`src/rtl/mem_arbiter.sv`:
```
// Core/debug data-memory arbiter: core priority with debug anti-starvation and an exclusive debug lock.
// Grant in 0 cycles, read data 1 cycle after grant; the loser of a cycle sees gnt low (c_stall for the core).
module mem_arbiter #(
   parameter int ADDR_W   = 10,
   parameter int DATA_W   = 64,
   parameter int MAX_WAIT = 4
) (
   input  logic                clk,
   input  logic                rst,
   input  logic                c_req,
   input  logic                c_we,
   input  logic [ADDR_W-1:0]   c_addr,
   input  logic [DATA_W-1:0]   c_wdata,
   input  logic [DATA_W/8-1:0] c_be,
   output logic                c_gnt,
   output logic                c_stall,
   output logic                c_rvalid,
   output logic [DATA_W-1:0]   c_rdata,
   input  logic                d_req,
   input  logic                d_we,
   input  logic [ADDR_W-1:0]   d_addr,
   input  logic [DATA_W-1:0]   d_wdata,
   input  logic [DATA_W/8-1:0] d_be,
   input  logic                d_lock,
   output logic                d_gnt,
   output logic                d_rvalid,
   output logic [DATA_W-1:0]   d_rdata,
   output logic                m_en,
   output logic                m_we,
   output logic [ADDR_W-1:0]   m_addr,
   output logic [DATA_W-1:0]   m_wdata,
   output logic [DATA_W/8-1:0] m_be,
   input  logic [DATA_W-1:0]   m_rdata,
   output logic                locked
);

   typedef enum logic {ARB = 1'b0, LOCKED = 1'b1} state_t;

   localparam logic [2:0] WAIT_LIM = 3'(MAX_WAIT - 1);

   state_t     state_q, state_d;
   logic [2:0] wait_cnt_q, wait_cnt_d;
   logic       starve_q, starve_d;
   logic       owner_q, owner_d;   // 1 = debug owns the pending read
   logic       rvalid_q, rvalid_d;
   logic       arb_mode;

   // A LOCKED cycle with d_lock low is already arbitrated normally.
   assign arb_mode = (state_q == ARB) | ~d_lock;

   always_ff @(posedge clk) begin
      if (rst) begin
         state_q    <= ARB;
         wait_cnt_q <= 3'd0;
         starve_q   <= 1'b0;
         owner_q    <= 1'b0;
         rvalid_q   <= 1'b0;
      end else begin
         state_q    <= state_d;
         wait_cnt_q <= wait_cnt_d;
         starve_q   <= starve_d;
         owner_q    <= owner_d;
         rvalid_q   <= rvalid_d;
      end
   end

   always_comb begin
      state_d    = state_q;
      wait_cnt_d = wait_cnt_q;
      starve_d   = starve_q;
      owner_d    = owner_q;
      rvalid_d   = m_en & ~m_we;
      if (m_en && !m_we) begin
         owner_d = d_gnt;
      end
      if (!arb_mode) begin
         state_d    = LOCKED;
         wait_cnt_d = 3'd0;
         starve_d   = 1'b0;
      end else begin
         state_d = (d_gnt && d_lock) ? LOCKED : ARB;
         if (d_gnt) begin
            wait_cnt_d = 3'd0;
            starve_d   = 1'b0;
         end else if (d_req) begin
            wait_cnt_d = (wait_cnt_q == 3'd7) ? 3'd7 : wait_cnt_q + 3'd1;
            if (wait_cnt_q == WAIT_LIM) begin
               starve_d = 1'b1;
            end
         end
      end
   end

   always_comb begin
      d_gnt = 1'b0;
      c_gnt = 1'b0;
      if (!rst) begin
         if (arb_mode) begin
            d_gnt = d_req & (~c_req | starve_q);
            c_gnt = c_req & ~d_gnt;
         end else begin
            d_gnt = d_req;
         end
      end
      c_stall  = c_req & ~c_gnt;
      m_en     = c_gnt | d_gnt;
      m_we     = (c_gnt & c_we) | (d_gnt & d_we);
      m_addr   = d_gnt ? d_addr  : c_addr;
      m_wdata  = d_gnt ? d_wdata : c_wdata;
      m_be     = d_gnt ? d_be    : c_be;
      c_rvalid = rvalid_q & ~owner_q & ~rst;
      d_rvalid = rvalid_q & owner_q & ~rst;
      c_rdata  = c_rvalid ? m_rdata : '0;
      d_rdata  = d_rvalid ? m_rdata : '0;
      locked   = (state_q == LOCKED) & ~rst;
   end

endmodule

```
`config.mk`:
```
export PLATFORM = ihp-sg13g2
export DESIGN_NAME = mem_arbiter
export DESIGN_NICKNAME = d
export VERILOG_FILES = /design/src/rtl/mem_arbiter.sv
export SDC_FILE = /design/constraint.sdc
export NUM_CORES = 1
export LEC_CHECK = 0
export BUFFER_PORTS_ARGS = -buffer_cell sg13g2_buf_2
export CORE_ASPECT_RATIO = 1.75
export CORE_MARGIN = 24
export CORE_UTILIZATION = 29
export CTS_BUF_LIST = sg13g2_buf_2
export DETAILED_ROUTE_END_ITERATION = 6
export PLACE_DENSITY_LB_ADDON = 0.1
export SYNTH_ARGS = -nofsm -noshare
export SYNTH_HDL_FRONTEND = slang
export SYNTH_SLANG_ARGS = --single-unit
```
`constraint.sdc`:
```
create_clock -name clk -period 1.1 [get_ports clk]
set_input_delay 0.22 -clock clk [delete_from_list [all_inputs] [get_ports clk]]
set_output_delay 0.22 -clock clk [all_outputs]
set_load 0.01 [all_outputs]
```
Word-level counts from Yosys, hierarchy flattened:

Index checks and enable logic that the tools add are counted.
Widths: inputs -> output; s select.

* register bits: 7
* output and inout port bits: 218

* add/sub/neg operators: 1
* equal/unequal tests: 2
* multiplexer cells: 12
* bitwise operators: 24
* reduce and logical (&&, ||, !) cells: 5

Operator list (count)
* $mux 64: 3
* $and 1x1->1: 11
* $mux 10: 1
* $not 1->1: 9
* $mux 8: 1
* $mux 1: 6
* $or 1x1->1: 4
* $add 3x1->3 const B: 1
* $eq 3x2->1 const B: 1
* $eq 3x3->1 const B: 1
* $mux 3: 1
* $reduce_or 3->1: 1
* $logic_and 1x1->1: 2
* $reduce_and 2->1: 1
* $logic_not 1->1: 1

Depth between registers and ports, before layout:

Gate-level depths: netlist of run 1.

* depth after elaboration: 11
* gate-level depth with buffers: 6
* mapped depth without buffers: 4

Least setup slack after synthesis of run 1:

Ideal clock, no wire load.

* kind: in2out
* start: in d_req
* end: out m_be[0]
* data arrival time: 0.875 ns
* data required time: 0.880 ns
* slack: 0.005 ns
* stages on the path: 5
* cell sequence: buf_2 > nand2b_1 > a21oi_2 > buf_2 > mux2_1

* cells in the longest elaborated chain, start to end: 4

RTL lines
* start, declared: RTL line 19 `input logic d_req,`
* $and 1x1->1: RTL line 99 `d_gnt = d_req & (~c_req | starve_q);`
* $mux 1 (*): RTL line 98 `if (arb_mode) begin`
* $mux 1 (*): RTL line 97 `if (!rst) begin`
* net d_gnt: RTL line 25 `output logic d_gnt,`
* $mux 8 (*): RTL line 110 `m_be = d_gnt ? d_be : c_be;`
* end, declared: RTL line 32 `output logic [DATA_W/8-1:0] m_be,`

Mark *: on every way through the listed nets, which the timed path passes. The rest lies on a longest branch.

Worst setup path in the final report of run 1:

* start: reg state_q
* end: out m_wdata[42]

* cells in the longest elaborated chain, start to end: 5

RTL lines
* start, declared: RTL line 41 `state_t state_q, state_d;`
* start signal, assigned: RTL line 59 `state_q <= state_d;`
* $not 1->1: RTL line 49 `assign arb_mode = (state_q == ARB) | ~d_lock;`
* $or 1x1->1: RTL line 49
* $mux 1: RTL line 98
* $mux 1: RTL line 97
* $mux 64: RTL line 109 `m_wdata = d_gnt ? d_wdata : c_wdata;`
* end, declared: RTL line 31 `output logic [DATA_W-1:0] m_wdata,`

Every way passes these cells.

==> results of run 1 <==
[cell families after synthesis]
group,synth area share [%]
flops,9.50
other cells,0.201
mux,41.2
compound gates,2.51
buf+inv,8.30
simple gates,38.3
[worst max path at each step]
stage | start | end | depth (start not counted)
final | state_q | m_wdata[42] | 7
after global routing | state_q | m_wdata[42] | 7
after CTS | state_q | m_addr[7] | 6
after detailed placement | rst | m_wdata[38] | 8
after global placement | rst | m_wdata[40] | 7
after floorplan | d_req | m_be[0] | 5
[flip-flops by register name, indices dropped and copies added, names as in the netlist]
register,count
wait_cnt_q,3
owner_q,1
rvalid_q,1
starve_q,1
state_q,1
[where the power goes]
part           total (mW)  switching (mW)  internal, mW
sequential          0.360         0.00475         0.355
combinational        1.21           0.467         0.743
clock               0.114          0.0578        0.0565
total                1.68           0.530          1.15
[per-stage QoR]
stage                     util (%)  cells
after floorplan                  -    286
after global placement        68.5    768
after detailed placement      68.6    769
after CTS                     76.1    782
after global routing          79.2    790
final                         79.2    790
[worst reg2reg max path, delay by kind of cell (launching register included)]
family                 cells  stage delay, ps
flip-flops                 1             200
AND/OR/NAND/NOR            2             130
AO/OA/AOI/OAI              2             200
buffers and inverters      7             580
[timing repair]
item                       in CTS  in global routing
resized for setup              70                 31
setup buffers                  12                 12
setup endpoints to repair     216                218
hold buffers                    0                  0
pin swaps                     117                 17
[routing by layer]
layer   part of all wire, %  vias to the layer above  GRT usage (%)
Metal3                   43                      235           22.9
Metal1                    -                     1937              -
Metal5                 0.46                        -          0.222
Metal2                   49                     2096           36.8
Metal4                  7.4                       14           2.53
[cells in the final DEF, fill, tap and decap left out]
master / instances
a21oi_1: 4
a21oi_2: 2
a22oi_1: 2
and2_1: 125
and2_2: 5
and3_1: 1
buf_1: 21
buf_16: 24
buf_2: 444
buf_4: 3
buf_8: 35
dfrbpq_1: 5
dfrbpq_2: 2
inv_1: 5
mux2_1: 82
nand2_1: 2
nand2_2: 1
nand2b_1: 2
nand3_1: 3
nand3b_1: 1
nor2_1: 5
nor2b_1: 2
nor2b_2: 3
nor3_1: 2
o21ai_1: 1
or2_1: 1
tiehi: 7
[cell type report]
cell class                 instances  share of cell area (%)
sequential                         7                    3.63
multi-input combinational        244                    31.3
clock inverter                     1                  0.0570
clock buffer                       3                   0.285
timing repair buffer             524                    64.0
inverter                           4                   0.228
tie                                7                   0.532
==> run_summary.xml, run 1 <==
<?xml version="1.0" encoding="UTF-8"?>
<metrics>
  <group name="run_status">
    <metric name="run_status" unit="">finished, violations left</metric>
    <metric name="violations" unit="">negative setup slack</metric>
  </group>
  <group name="critical_path">
    <metric name="path_delay_family" unit="">buffers and inverters</metric>
    <metric name="cp_data_required_time" unit="ps">880</metric>
    <metric name="reg2reg_setup_slack" unit="ps">-110</metric>
    <metric name="setup.worst_path.class" unit="">flip-flop to output port</metric>
    <metric name="critPathBufInv" unit="">4</metric>
    <metric name="sequence_of_cells_on_the_critical_path" unit="">nand2_2, a21oi_2, buf_8, buf_16, buf_16, mux2_1, buf_8</metric>
    <metric name="worst_path_largest_cell_delay" unit="ps">200</metric>
    <metric name="r2r-start" unit="">starve_q</metric>
    <metric name="setup.worst_path.start_class" unit="">flip-flop</metric>
    <metric name="data_arrival_time_of_the_critical_path" unit="ps">1060</metric>
    <metric name="timing.reg2reg.worst_path_depth" unit="">11</metric>
    <metric name="crit_fanout" unit="">8</metric>
    <metric name="crit-reg2reg-capture" unit="">rvalid_q</metric>
    <metric name="timing.critical_path.to_type" unit="">output port</metric>
    <metric name="slowest_stage" unit="">dfrbpq_2</metric>
  </group>
  <group name="die">
    <metric name="core_area" unit="mm2">0.0121</metric>
    <metric name="overall_die_area" unit="mm2">0.0259</metric>
    <metric name="dieHeight" unit="um">196</metric>
    <metric name="initial_core_util" unit="%">29.9</metric>
    <metric name="io_pins" unit="">453</metric>
    <metric name="placement_row_count" unit="">38</metric>
    <metric name="die-width" unit="um">132</metric>
    <metric name="n_tap_cell" unit="">0</metric>
  </group>
  <group name="routing">
    <metric name="detail_route.first_pass.iterations" unit="">5</metric>
    <metric name="routed-wl-metal4" unit="um">2350</metric>
    <metric name="drt_iter0_drc" unit="">319</metric>
    <metric name="route.detailed.drc" unit="">0</metric>
    <metric name="route.layer.metal2.wl" unit="um">15500</metric>
    <metric name="route.detailed.vias_per_inst" unit="">5.42</metric>
    <metric name="routed_wire_length_per_instance" unit="um">40.3</metric>
    <metric name="drt.antenna.violating_nets" unit="">0</metric>
    <metric name="wl_metal3" unit="um">13800</metric>
    <metric name="via_count" unit="">4282</metric>
    <metric name="totalWireLength" unit="um">31800</metric>
  </group>
  <group name="global_routing">
    <metric name="first_global_vias" unit="">3940</metric>
    <metric name="grt_pass1_wl" unit="um">39900</metric>
    <metric name="grt_antenna_before_repair" unit="">0</metric>
    <metric name="grt-ovfl-total" unit="">0</metric>
    <metric name="grt_max_degree" unit="">9</metric>
    <metric name="grt_use_total" unit="%">15.2</metric>
  </group>
  <group name="synthesis">
    <metric name="post_synth_inst_count" unit="">280</metric>
    <metric name="yosys_warnings" unit="">1</metric>
    <metric name="synth_cell_type_count" unit="">21</metric>
    <metric name="synth_top_flop_cell" unit="">dfrbpq_1</metric>
    <metric name="synthDominantCellAreaShare" unit="%">41.2</metric>
    <metric name="post_synthesis_sequential_area_ratio" unit="%">9.50</metric>
    <metric name="syn-mean-instance-area" unit="um2">12.9</metric>
    <metric name="netlist_area" unit="mm2">0.00361</metric>
    <metric name="ys_top_cells_by_area" unit="">mux2_1 (41%), and2_1 (33%), dfrbpq_1 (9.5%), buf_8 (3.3%), buf_2 (3.0%)</metric>
    <metric name="post-synth-top-area-cell" unit="">mux2_1</metric>
    <metric name="synth.cells.most_frequent" unit="">and2_1 (130), mux2_1 (82), buf_2 (12), buf_1 (7), dfrbpq_1 (7)</metric>
    <metric name="synthMostInstantiatedCell" unit="">and2_1</metric>
    <metric name="ys_ff_latch" unit="">7</metric>
  </group>
  <group name="sta">
    <metric name="unrepaired_setup_endpoints_after_global_routing" unit="">true</metric>
    <metric name="tightest_slew" unit="ps">161</metric>
    <metric name="clock-skew-final" unit="ps">3.81</metric>
    <metric name="fmax" unit="MHz">781</metric>
    <metric name="finalSetupViolCount" unit="">215</metric>
    <metric name="timing_max_transition_violations_final" unit="">0</metric>
    <metric name="final.hold.worst_slack" unit="ps">300</metric>
    <metric name="layout_min_cycle_time" unit="ps">1280</metric>
    <metric name="finalWorstSetupSlack" unit="ps">-181</metric>
    <metric name="drv_fanout" unit="">0</metric>
    <metric name="max_slew_margin" unit="%">93.6</metric>
    <metric name="final_hold_viol_count" unit="">0</metric>
    <metric name="totalNegativeSetupSlack" unit="ps">-22570</metric>
    <metric name="layout_worst_path_cycle_share" unit="%">116</metric>
  </group>
  <group name="placed_design">
    <metric name="placement.setup.worst_slack" unit="ps">-298</metric>
    <metric name="gp_routability_congestion" unit="">0.753</metric>
    <metric name="port-buffer-count" unit="">452</metric>
    <metric name="dp_hpwl" unit="um">27200</metric>
    <metric name="placed_cell_area" unit="mm2">0.00827</metric>
  </group>
  <group name="cts">
    <metric name="cts.root.buffer_cell" unit="">buf_2</metric>
    <metric name="clock_sinks" unit="">7</metric>
    <metric name="clkSlewWorstSetupHoldPaths" unit="ps">40</metric>
    <metric name="clock_tree_from_tritoncts" unit="">built</metric>
    <metric name="clock_tree.buffer_depth" unit="">2</metric>
    <metric name="worst_skew_pair.late_latency" unit="ps">150</metric>
    <metric name="cts_max_level" unit="">1</metric>
    <metric name="cts-buffers-inserted" unit="">3</metric>
  </group>
  <group name="power">
    <metric name="power_density" unit="mW/mm2">176</metric>
    <metric name="totalPowerFinal" unit="mW">1.68</metric>
    <metric name="p_leak" unit="nW">297</metric>
    <metric name="highest_ir_drop_seen_on_vdd" unit="uV">4390</metric>
  </group>
  <group name="hold_path">
    <metric name="hold_path_end" unit="">state_q</metric>
    <metric name="min_from" unit="">d_lock</metric>
    <metric name="worst_hold_path_type" unit="">input pin to flip-flop</metric>
    <metric name="timing.hold.worst_path_depth" unit="">4</metric>
  </group>
  <group name="finish">
    <metric name="layout.area.seq" unit="um2">347</metric>
    <metric name="syn2layout_area_growth" unit="%">165</metric>
    <metric name="fillCellCount" unit="">486</metric>
    <metric name="multi_input_comb_area" unit="mm2">0.00299</metric>
    <metric name="num_antenna_cells" unit="">0</metric>
    <metric name="nets" unit="">1026</metric>
    <metric name="drive_above_1_share" unit="%">65.7</metric>
    <metric name="finish.instance_area" unit="mm2">0.00955</metric>
  </group>
  <group name="flow_run">
    <metric name="cap_violations" unit="">0</metric>
  </group>
</metrics>
(Power assumes the default switching activity.)
==> run 2: changes to the inputs <==
- CTS_CLUSTER_SIZE: unset -> 6
- PLACE_DENSITY: unset -> 0.84
- PLACE_DENSITY_LB_ADDON: 0.1 -> unset
==> run 2 against run 1 <==
  * The flow still finishes with violations (negative setup slack)
  * Register-to-register slack gained 200 ps
  * Maximum frequency shrank 2.3%
  * Wire length shrank 0.83%
  * Count of clock-buffer cells in the layout is the same
  * Die area is the same
  * Final cell count grew 0.13%
  * Final area is essentially flat
  * First-iteration DRC count grew 20%
  * Clock skew shrank 2.6 ps
  * Flip-flop and latch count is the same
  * Highest routed layer unchanged
==> run_summary.xml, run 2 (same netlist as run 1, synthesis figures left out) <==
<?xml version="1.0" encoding="UTF-8"?>
<metrics>
  <group name="critical_path">
    <metric name="data_arrival_time_of_the_critical_path" unit="ps">1090</metric>
    <metric name="setup.worst_path.start_class" unit="">flip-flop</metric>
    <metric name="crit-reg2reg-capture" unit="">rvalid_q</metric>
    <metric name="r2r-start" unit="">starve_q</metric>
    <metric name="timing.critical_path.to_type" unit="">output port</metric>
    <metric name="crit_fanout" unit="">8</metric>
    <metric name="setup.worst_path.class" unit="">flip-flop to output port</metric>
    <metric name="cp_data_required_time" unit="ps">880</metric>
    <metric name="reg2reg_setup_slack" unit="ps">90</metric>
    <metric name="timing.reg2reg.worst_path_depth" unit="">8</metric>
  </group>
  <group name="power">
    <metric name="intPower" unit="mW">1.15</metric>
    <metric name="power.combinational.fraction" unit="%">72.1</metric>
    <metric name="power_density" unit="mW/mm2">177</metric>
    <metric name="p_leak" unit="nW">300</metric>
    <metric name="highest_ir_drop_seen_on_vdd" unit="uV">2650</metric>
    <metric name="pwr-share-clk" unit="%">6.7</metric>
    <metric name="switching_share" unit="%">31.7</metric>
    <metric name="seq_power_share" unit="%">21.2</metric>
    <metric name="power_switching" unit="uW">537</metric>
  </group>
  <group name="finish">
    <metric name="largest_register_ffs" unit="">3</metric>
    <metric name="registers.top_by_ff_count" unit="">wait_cnt_q</metric>
    <metric name="most-common-layout-cells" unit="">buf_2 (455), and2_1 (130), mux2_1 (82), buf_8 (30), buf_16 (26)</metric>
    <metric name="fillCellCount" unit="">459</metric>
    <metric name="num_antenna_cells" unit="">0</metric>
    <metric name="layout.cells.most_common" unit="">buf_2</metric>
    <metric name="nets" unit="">1027</metric>
    <metric name="multi_input_comb_area" unit="mm2">0.00298</metric>
    <metric name="syn2layout_area_growth" unit="%">165</metric>
    <metric name="drive_above_1_share" unit="%">66.0</metric>
    <metric name="layout.area.seq" unit="um2">347</metric>
  </group>
  <group name="hold_path">
    <metric name="worst_hold_path_type" unit="">input pin to flip-flop</metric>
    <metric name="min_from" unit="">d_lock</metric>
    <metric name="hold_path_end" unit="">state_q</metric>
    <metric name="timing.hold.worst_path_depth" unit="">3</metric>
  </group>
  <group name="cts">
    <metric name="hold_buffers" unit="">0</metric>
    <metric name="clock_sinks" unit="">7</metric>
    <metric name="cts.root.buffer_cell" unit="">buf_2</metric>
    <metric name="cts-buffers-inserted" unit="">3</metric>
    <metric name="clkSlewWorstSetupHoldPaths" unit="ps">50</metric>
    <metric name="clock_tree.buffer_depth" unit="">2</metric>
    <metric name="worst_skew_pair.late_latency" unit="ps">150</metric>
    <metric name="cts_max_level" unit="">1</metric>
    <metric name="clock_tree_from_tritoncts" unit="">built</metric>
  </group>
  <group name="placed_design">
    <metric name="port-buffer-count" unit="">452</metric>
    <metric name="gp_routability_congestion" unit="">0.726</metric>
    <metric name="placement.setup.worst_slack" unit="ps">-291</metric>
    <metric name="dp_hpwl" unit="um">27100</metric>
  </group>
  <group name="sta">
    <metric name="timing_max_transition_violations_final" unit="">0</metric>
    <metric name="final_hold_viol_count" unit="">0</metric>
    <metric name="tightest_slew" unit="ps">171</metric>
    <metric name="layout_worst_path_cycle_share" unit="%">119</metric>
    <metric name="unrepaired_setup_endpoints_after_global_routing" unit="">true</metric>
    <metric name="max_slew_margin" unit="%">93.2</metric>
    <metric name="layout_min_cycle_time" unit="ps">1310</metric>
    <metric name="fmax" unit="MHz">763</metric>
    <metric name="finalSetupViolCount" unit="">216</metric>
    <metric name="clock-skew-final" unit="ps">1.19</metric>
    <metric name="finalWorstSetupSlack" unit="ps">-211</metric>
    <metric name="drv_fanout" unit="">0</metric>
    <metric name="totalNegativeSetupSlack" unit="ps">-33820</metric>
  </group>
  <group name="die">
    <metric name="die-width" unit="um">132</metric>
    <metric name="initial_core_util" unit="%">29.9</metric>
    <metric name="n_tap_cell" unit="">0</metric>
    <metric name="placement_row_count" unit="">38</metric>
    <metric name="io_pins" unit="">453</metric>
    <metric name="core_area" unit="mm2">0.0121</metric>
    <metric name="dieHeight" unit="um">196</metric>
    <metric name="overall_die_area" unit="mm2">0.0259</metric>
  </group>
  <group name="global_routing">
    <metric name="grt_pass1_wl" unit="um">39200</metric>
    <metric name="first_global_vias" unit="">3922</metric>
    <metric name="grt_antenna_before_repair" unit="">0</metric>
    <metric name="grt-ovfl-total" unit="">0</metric>
    <metric name="grt_max_degree" unit="">9</metric>
    <metric name="grt_use_total" unit="%">14.9</metric>
  </group>
  <group name="run_status">
    <metric name="run_status" unit="">finished, violations left</metric>
    <metric name="violations" unit="">negative setup slack</metric>
  </group>
  <group name="routing">
    <metric name="drt_iter0_drc" unit="">382</metric>
    <metric name="route.detailed.drc" unit="">0</metric>
    <metric name="detail_route.first_pass.iterations" unit="">5</metric>
    <metric name="routed_wire_length_per_instance" unit="um">39.9</metric>
    <metric name="route.detailed.vias_per_inst" unit="">5.40</metric>
    <metric name="via_count" unit="">4271</metric>
    <metric name="drt.antenna.violating_nets" unit="">0</metric>
    <metric name="totalWireLength" unit="um">31500</metric>
  </group>
  <group name="flow_run">
    <metric name="cap_violations" unit="">0</metric>
  </group>
</metrics>
==> run 2: worst max path at each step <==
stage | startpoint | endpoint | slack, ps
2_1_floorplan | d_req | m_be[0] | 5
3_3_place_gp | rst | m_wdata[50] | -170
3_5_place_dp | rst | c_rdata[19] | -290
4_1_cts | state_q | m_wdata[26] | -180
5_1_grt | rvalid_q | d_rdata[38] | -280
6_report | rvalid_q | c_rdata[4] | -210
==> run 2: metrics by stage <==
step | power, mW | utilization (%) | instances | cell area, um2 | hold slack [ps]
4_1_cts | 1.58 | 74.3 | 778 | 8970 | 227
6_report | 1.69 | 79.2 | 791 | 9560 | 237
3_5_place_dp | 1.38 | 68.5 | 766 | 8270 | 304
3_3_place_gp | 1.35 | 68.5 | 765 | 8260 | 298
5_1_grt | 1.76 | 79.2 | 791 | 9560 | 231
2_1_floorplan | 0.726 | - | 286 | 3650 | 272
==> run 2: power by group through the flow <==
stage	sequential (mW)	combinational, mW	clock, mW
after detailed placement	0.363	1.02	0
after CTS	0.360	1.10	0.115
after global placement	0.363	0.984	0
final	0.359	1.22	0.113
after floorplan	0.362	0.364	0
after global routing	0.360	1.28	0.126
==> run 2: worst max-delay path: stages, from the launching register on <==
cell	delay [ps]
dfrbpq_1	180
nor2b_2	130
nor2b_2	150
buf_8	110
buf_16	80
buf_16	60
buf_16	60
and2_1	80
buf_2	80
==> run 2: routing by layer <==
layer	share of wire, %	global-route usage (%)	routed length [um]
Metal2	51	37.5	16000
Metal3	43	22.4	13500
Metal4	6.2	0.947	1950
Metal5	0.48	0.319	150
==> run 2: final cells by class <==
class,count,area share [%]
Timing Repair Buffer,525,64.1
Multi-Input combinational cell,244,31.2
Sequential cell,7,3.63
Tie cell,7,0.532
Clock buffer,3,0.285
Inverter,4,0.247
Clock inverter,1,0.0569
==> run 2: timing repair <==
action / in CTS / in global routing
setup buffers: 9 / 17
setup endpoints to repair: 212 / 217
cloned: 0 / 0
pin swaps: 50 / 20
resized for setup: 60 / 44
==> run 3: changes to the inputs <==
- clock period: 1.1 -> 1.4 ns (I/O delays scaled with it)
==> run 3 against run 2 <==
  * The run now ends clean
  * Die area did not move
  * Critical path depth did not move
  * Via count fell by 11%
  * Non-clock buffer count fell by 25
  * Sequential share of layout area rose by 0.63 points
  * Count of clock-buffer cells in the layout did not move
  * Flip-flop and latch count did not move
  * Highest routed layer unchanged
==> run_summary.xml, run 3 (same netlist as run 1, synthesis figures left out) <==
<?xml version="1.0" encoding="UTF-8"?>
<metrics>
  <group name="run_status">
    <metric name="run_status" unit="">finished, final reports clean</metric>
  </group>
  <group name="sta">
    <metric name="tightest_slew" unit="ps">160</metric>
    <metric name="max_slew_margin" unit="%">93.6</metric>
    <metric name="unrepaired_setup_endpoints_after_global_routing" unit="">true</metric>
    <metric name="final_hold_viol_count" unit="">0</metric>
    <metric name="fmax" unit="MHz">735</metric>
    <metric name="layout_worst_path_cycle_share" unit="%">97.1</metric>
    <metric name="layout_min_cycle_time" unit="ps">1360</metric>
    <metric name="drv_fanout" unit="">0</metric>
    <metric name="timing_max_transition_violations_final" unit="">0</metric>
    <metric name="finalSetupViolCount" unit="">0</metric>
    <metric name="clock-skew-final" unit="ps">3.57</metric>
    <metric name="final.hold.worst_slack" unit="ps">304</metric>
  </group>
  <group name="routing">
    <metric name="via_count" unit="">3802</metric>
    <metric name="routed_wire_length_per_instance" unit="um">37.0</metric>
    <metric name="detail_route.first_pass.iterations" unit="">4</metric>
    <metric name="drt.antenna.violating_nets" unit="">0</metric>
    <metric name="totalWireLength" unit="um">28300</metric>
    <metric name="route.detailed.drc" unit="">0</metric>
    <metric name="drt_iter0_drc" unit="">305</metric>
    <metric name="route.detailed.vias_per_inst" unit="">4.96</metric>
  </group>
  <group name="global_routing">
    <metric name="grt_antenna_before_repair" unit="">0</metric>
    <metric name="grt-ovfl-total" unit="">0</metric>
    <metric name="grt_max_degree" unit="">9</metric>
    <metric name="grt_pass1_wl" unit="um">36600</metric>
    <metric name="first_global_vias" unit="">3808</metric>
    <metric name="grt_use_total" unit="%">13.9</metric>
  </group>
  <group name="finish">
    <metric name="num_antenna_cells" unit="">0</metric>
    <metric name="registers.top_by_ff_count" unit="">wait_cnt_q</metric>
    <metric name="largest_register_ffs" unit="">3</metric>
    <metric name="layout.cells.most_common" unit="">buf_2</metric>
    <metric name="most-common-layout-cells" unit="">buf_2 (467), and2_1 (129), mux2_1 (82), buf_1 (18), buf_8 (14)</metric>
    <metric name="nets" unit="">1002</metric>
    <metric name="fillCellCount" unit="">629</metric>
    <metric name="drive_above_1_share" unit="%">64.2</metric>
    <metric name="syn2layout_area_growth" unit="%">126</metric>
    <metric name="finish.instance_area" unit="mm2">0.00815</metric>
  </group>
  <group name="power">
    <metric name="p_leak" unit="nW">328</metric>
    <metric name="highest_ir_drop_seen_on_vdd" unit="uV">2360</metric>
    <metric name="power_density" unit="mW/mm2">143</metric>
  </group>
  <group name="critical_path">
    <metric name="slowest_stage" unit="">mux2_1</metric>
    <metric name="sequence_of_cells_on_the_critical_path" unit="">buf_2, nand2b_1, a21oi_2, buf_8, buf_8, buf_2, mux2_1, buf_2</metric>
    <metric name="crit_fanout" unit="">8</metric>
    <metric name="setup.worst_path.class" unit="">input pin to output port</metric>
    <metric name="path_delay_family" unit="">buffers and inverters</metric>
    <metric name="setup.worst_path.start_class" unit="">input pin</metric>
    <metric name="data_arrival_time_of_the_critical_path" unit="ps">1080</metric>
    <metric name="critPathBufInv" unit="">5</metric>
    <metric name="timing.critical_path.to_type" unit="">output port</metric>
    <metric name="worst_path_largest_cell_delay" unit="ps">170</metric>
    <metric name="cp_data_required_time" unit="ps">1120</metric>
    <metric name="timing.critical_path.mode_cell" unit="">buf_2</metric>
    <metric name="reg2reg_setup_slack" unit="ps">530</metric>
  </group>
  <group name="die">
    <metric name="die-width" unit="um">132</metric>
    <metric name="initial_core_util" unit="%">29.9</metric>
    <metric name="core_area" unit="mm2">0.0121</metric>
    <metric name="overall_die_area" unit="mm2">0.0259</metric>
    <metric name="dieHeight" unit="um">196</metric>
    <metric name="placement_row_count" unit="">38</metric>
    <metric name="io_pins" unit="">453</metric>
    <metric name="n_tap_cell" unit="">0</metric>
  </group>
  <group name="placed_design">
    <metric name="placed_cell_area" unit="mm2">0.00804</metric>
    <metric name="dp_hpwl" unit="um">26500</metric>
    <metric name="port-buffer-count" unit="">452</metric>
    <metric name="gp_routability_congestion" unit="">0.722</metric>
  </group>
  <group name="cts">
    <metric name="cts-buffers-inserted" unit="">3</metric>
    <metric name="clkSlewWorstSetupHoldPaths" unit="ps">40</metric>
    <metric name="cts.root.buffer_cell" unit="">buf_2</metric>
    <metric name="clock_tree_from_tritoncts" unit="">built</metric>
    <metric name="worst_skew_pair.late_latency" unit="ps">150</metric>
    <metric name="cts_max_level" unit="">1</metric>
    <metric name="clock_tree.buffer_depth" unit="">2</metric>
    <metric name="clock_sinks" unit="">7</metric>
  </group>
  <group name="flow_run">
    <metric name="cap_violations" unit="">0</metric>
  </group>
  <group name="hold_path">
    <metric name="worst_hold_path_type" unit="">input pin to flip-flop</metric>
  </group>
</metrics>
## run 3: changes by cell type in the layout (fill, tap and decap cells not counted), moves of 2 or more
cell / delta
buf_16: -26
buf_8: -16
buf_2: +12
buf_1: +3
buf_4: +2
## run 3: metal layers
| layer | GRT usage [%] | wire (um) | share of wire (%) |
|---|---|---|---|
| Metal5 | 0.333 | 192 | 0.68 |
| Metal2 | 33.7 | 14300 | 50 |
| Metal4 | 1.09 | 1290 | 4.6 |
| Metal3 | 21.8 | 12600 | 44 |
## run 3: worst paths after layout
check	from	to	depth (start not counted)
min	d_lock	state_q	3
max reg2reg	starve_q	rvalid_q	6
max	rst	m_wdata[5]	8
min reg2reg	state_q	state_q	2
## run 3: cell type report
cell class,instances,area [um2],area share (%)
Sequential cell,7,347,4.25
Clock buffer,3,27.2,0.334
Inverter,4,21.8,0.267
Multi-Input combinational cell,244,2970,36.5
Clock inverter,1,5.44,0.0668
Timing Repair Buffer,500,4730,58.0
Tie cell,7,50.8,0.623
## run 3: repair_timing
action	in CTS	in global routing
hold endpoints to repair	0	0
gates resized for setup	4	17
hold buffers	0	0
setup buffers	0	1
endpoints found under the setup margin	21	130
## run 3: worst reg2reg max path, stage by stage (launching register included)
cell and delay (ps):
dfrbpq_2 200, nor2b_1 80, a21oi_2 80, buf_8 100
buf_1 90, a22oi_1 110, and2_1 110
## run 3: stage by stage
stage	std cells	TNS [ps]	power [mW]	setup slack [ps]	util (%)
floorplan	286	0	0.570	185	-
global placement	759	0	1.05	0.484	66.5
detailed placement	761	-87.4	1.07	-18.4	66.6
CTS	765	0	1.16	8.83	67.0
global route	766	-34.1	1.22	-17.2	67.6
finish	766	0	1.17	40.2	67.6
## run 3: report_power, final
part           total, mW  internal (mW)  switching, mW
combinational      0.796          0.467          0.328
sequential         0.283          0.279        0.00345
clock             0.0883         0.0444         0.0438
total               1.17          0.791          0.376
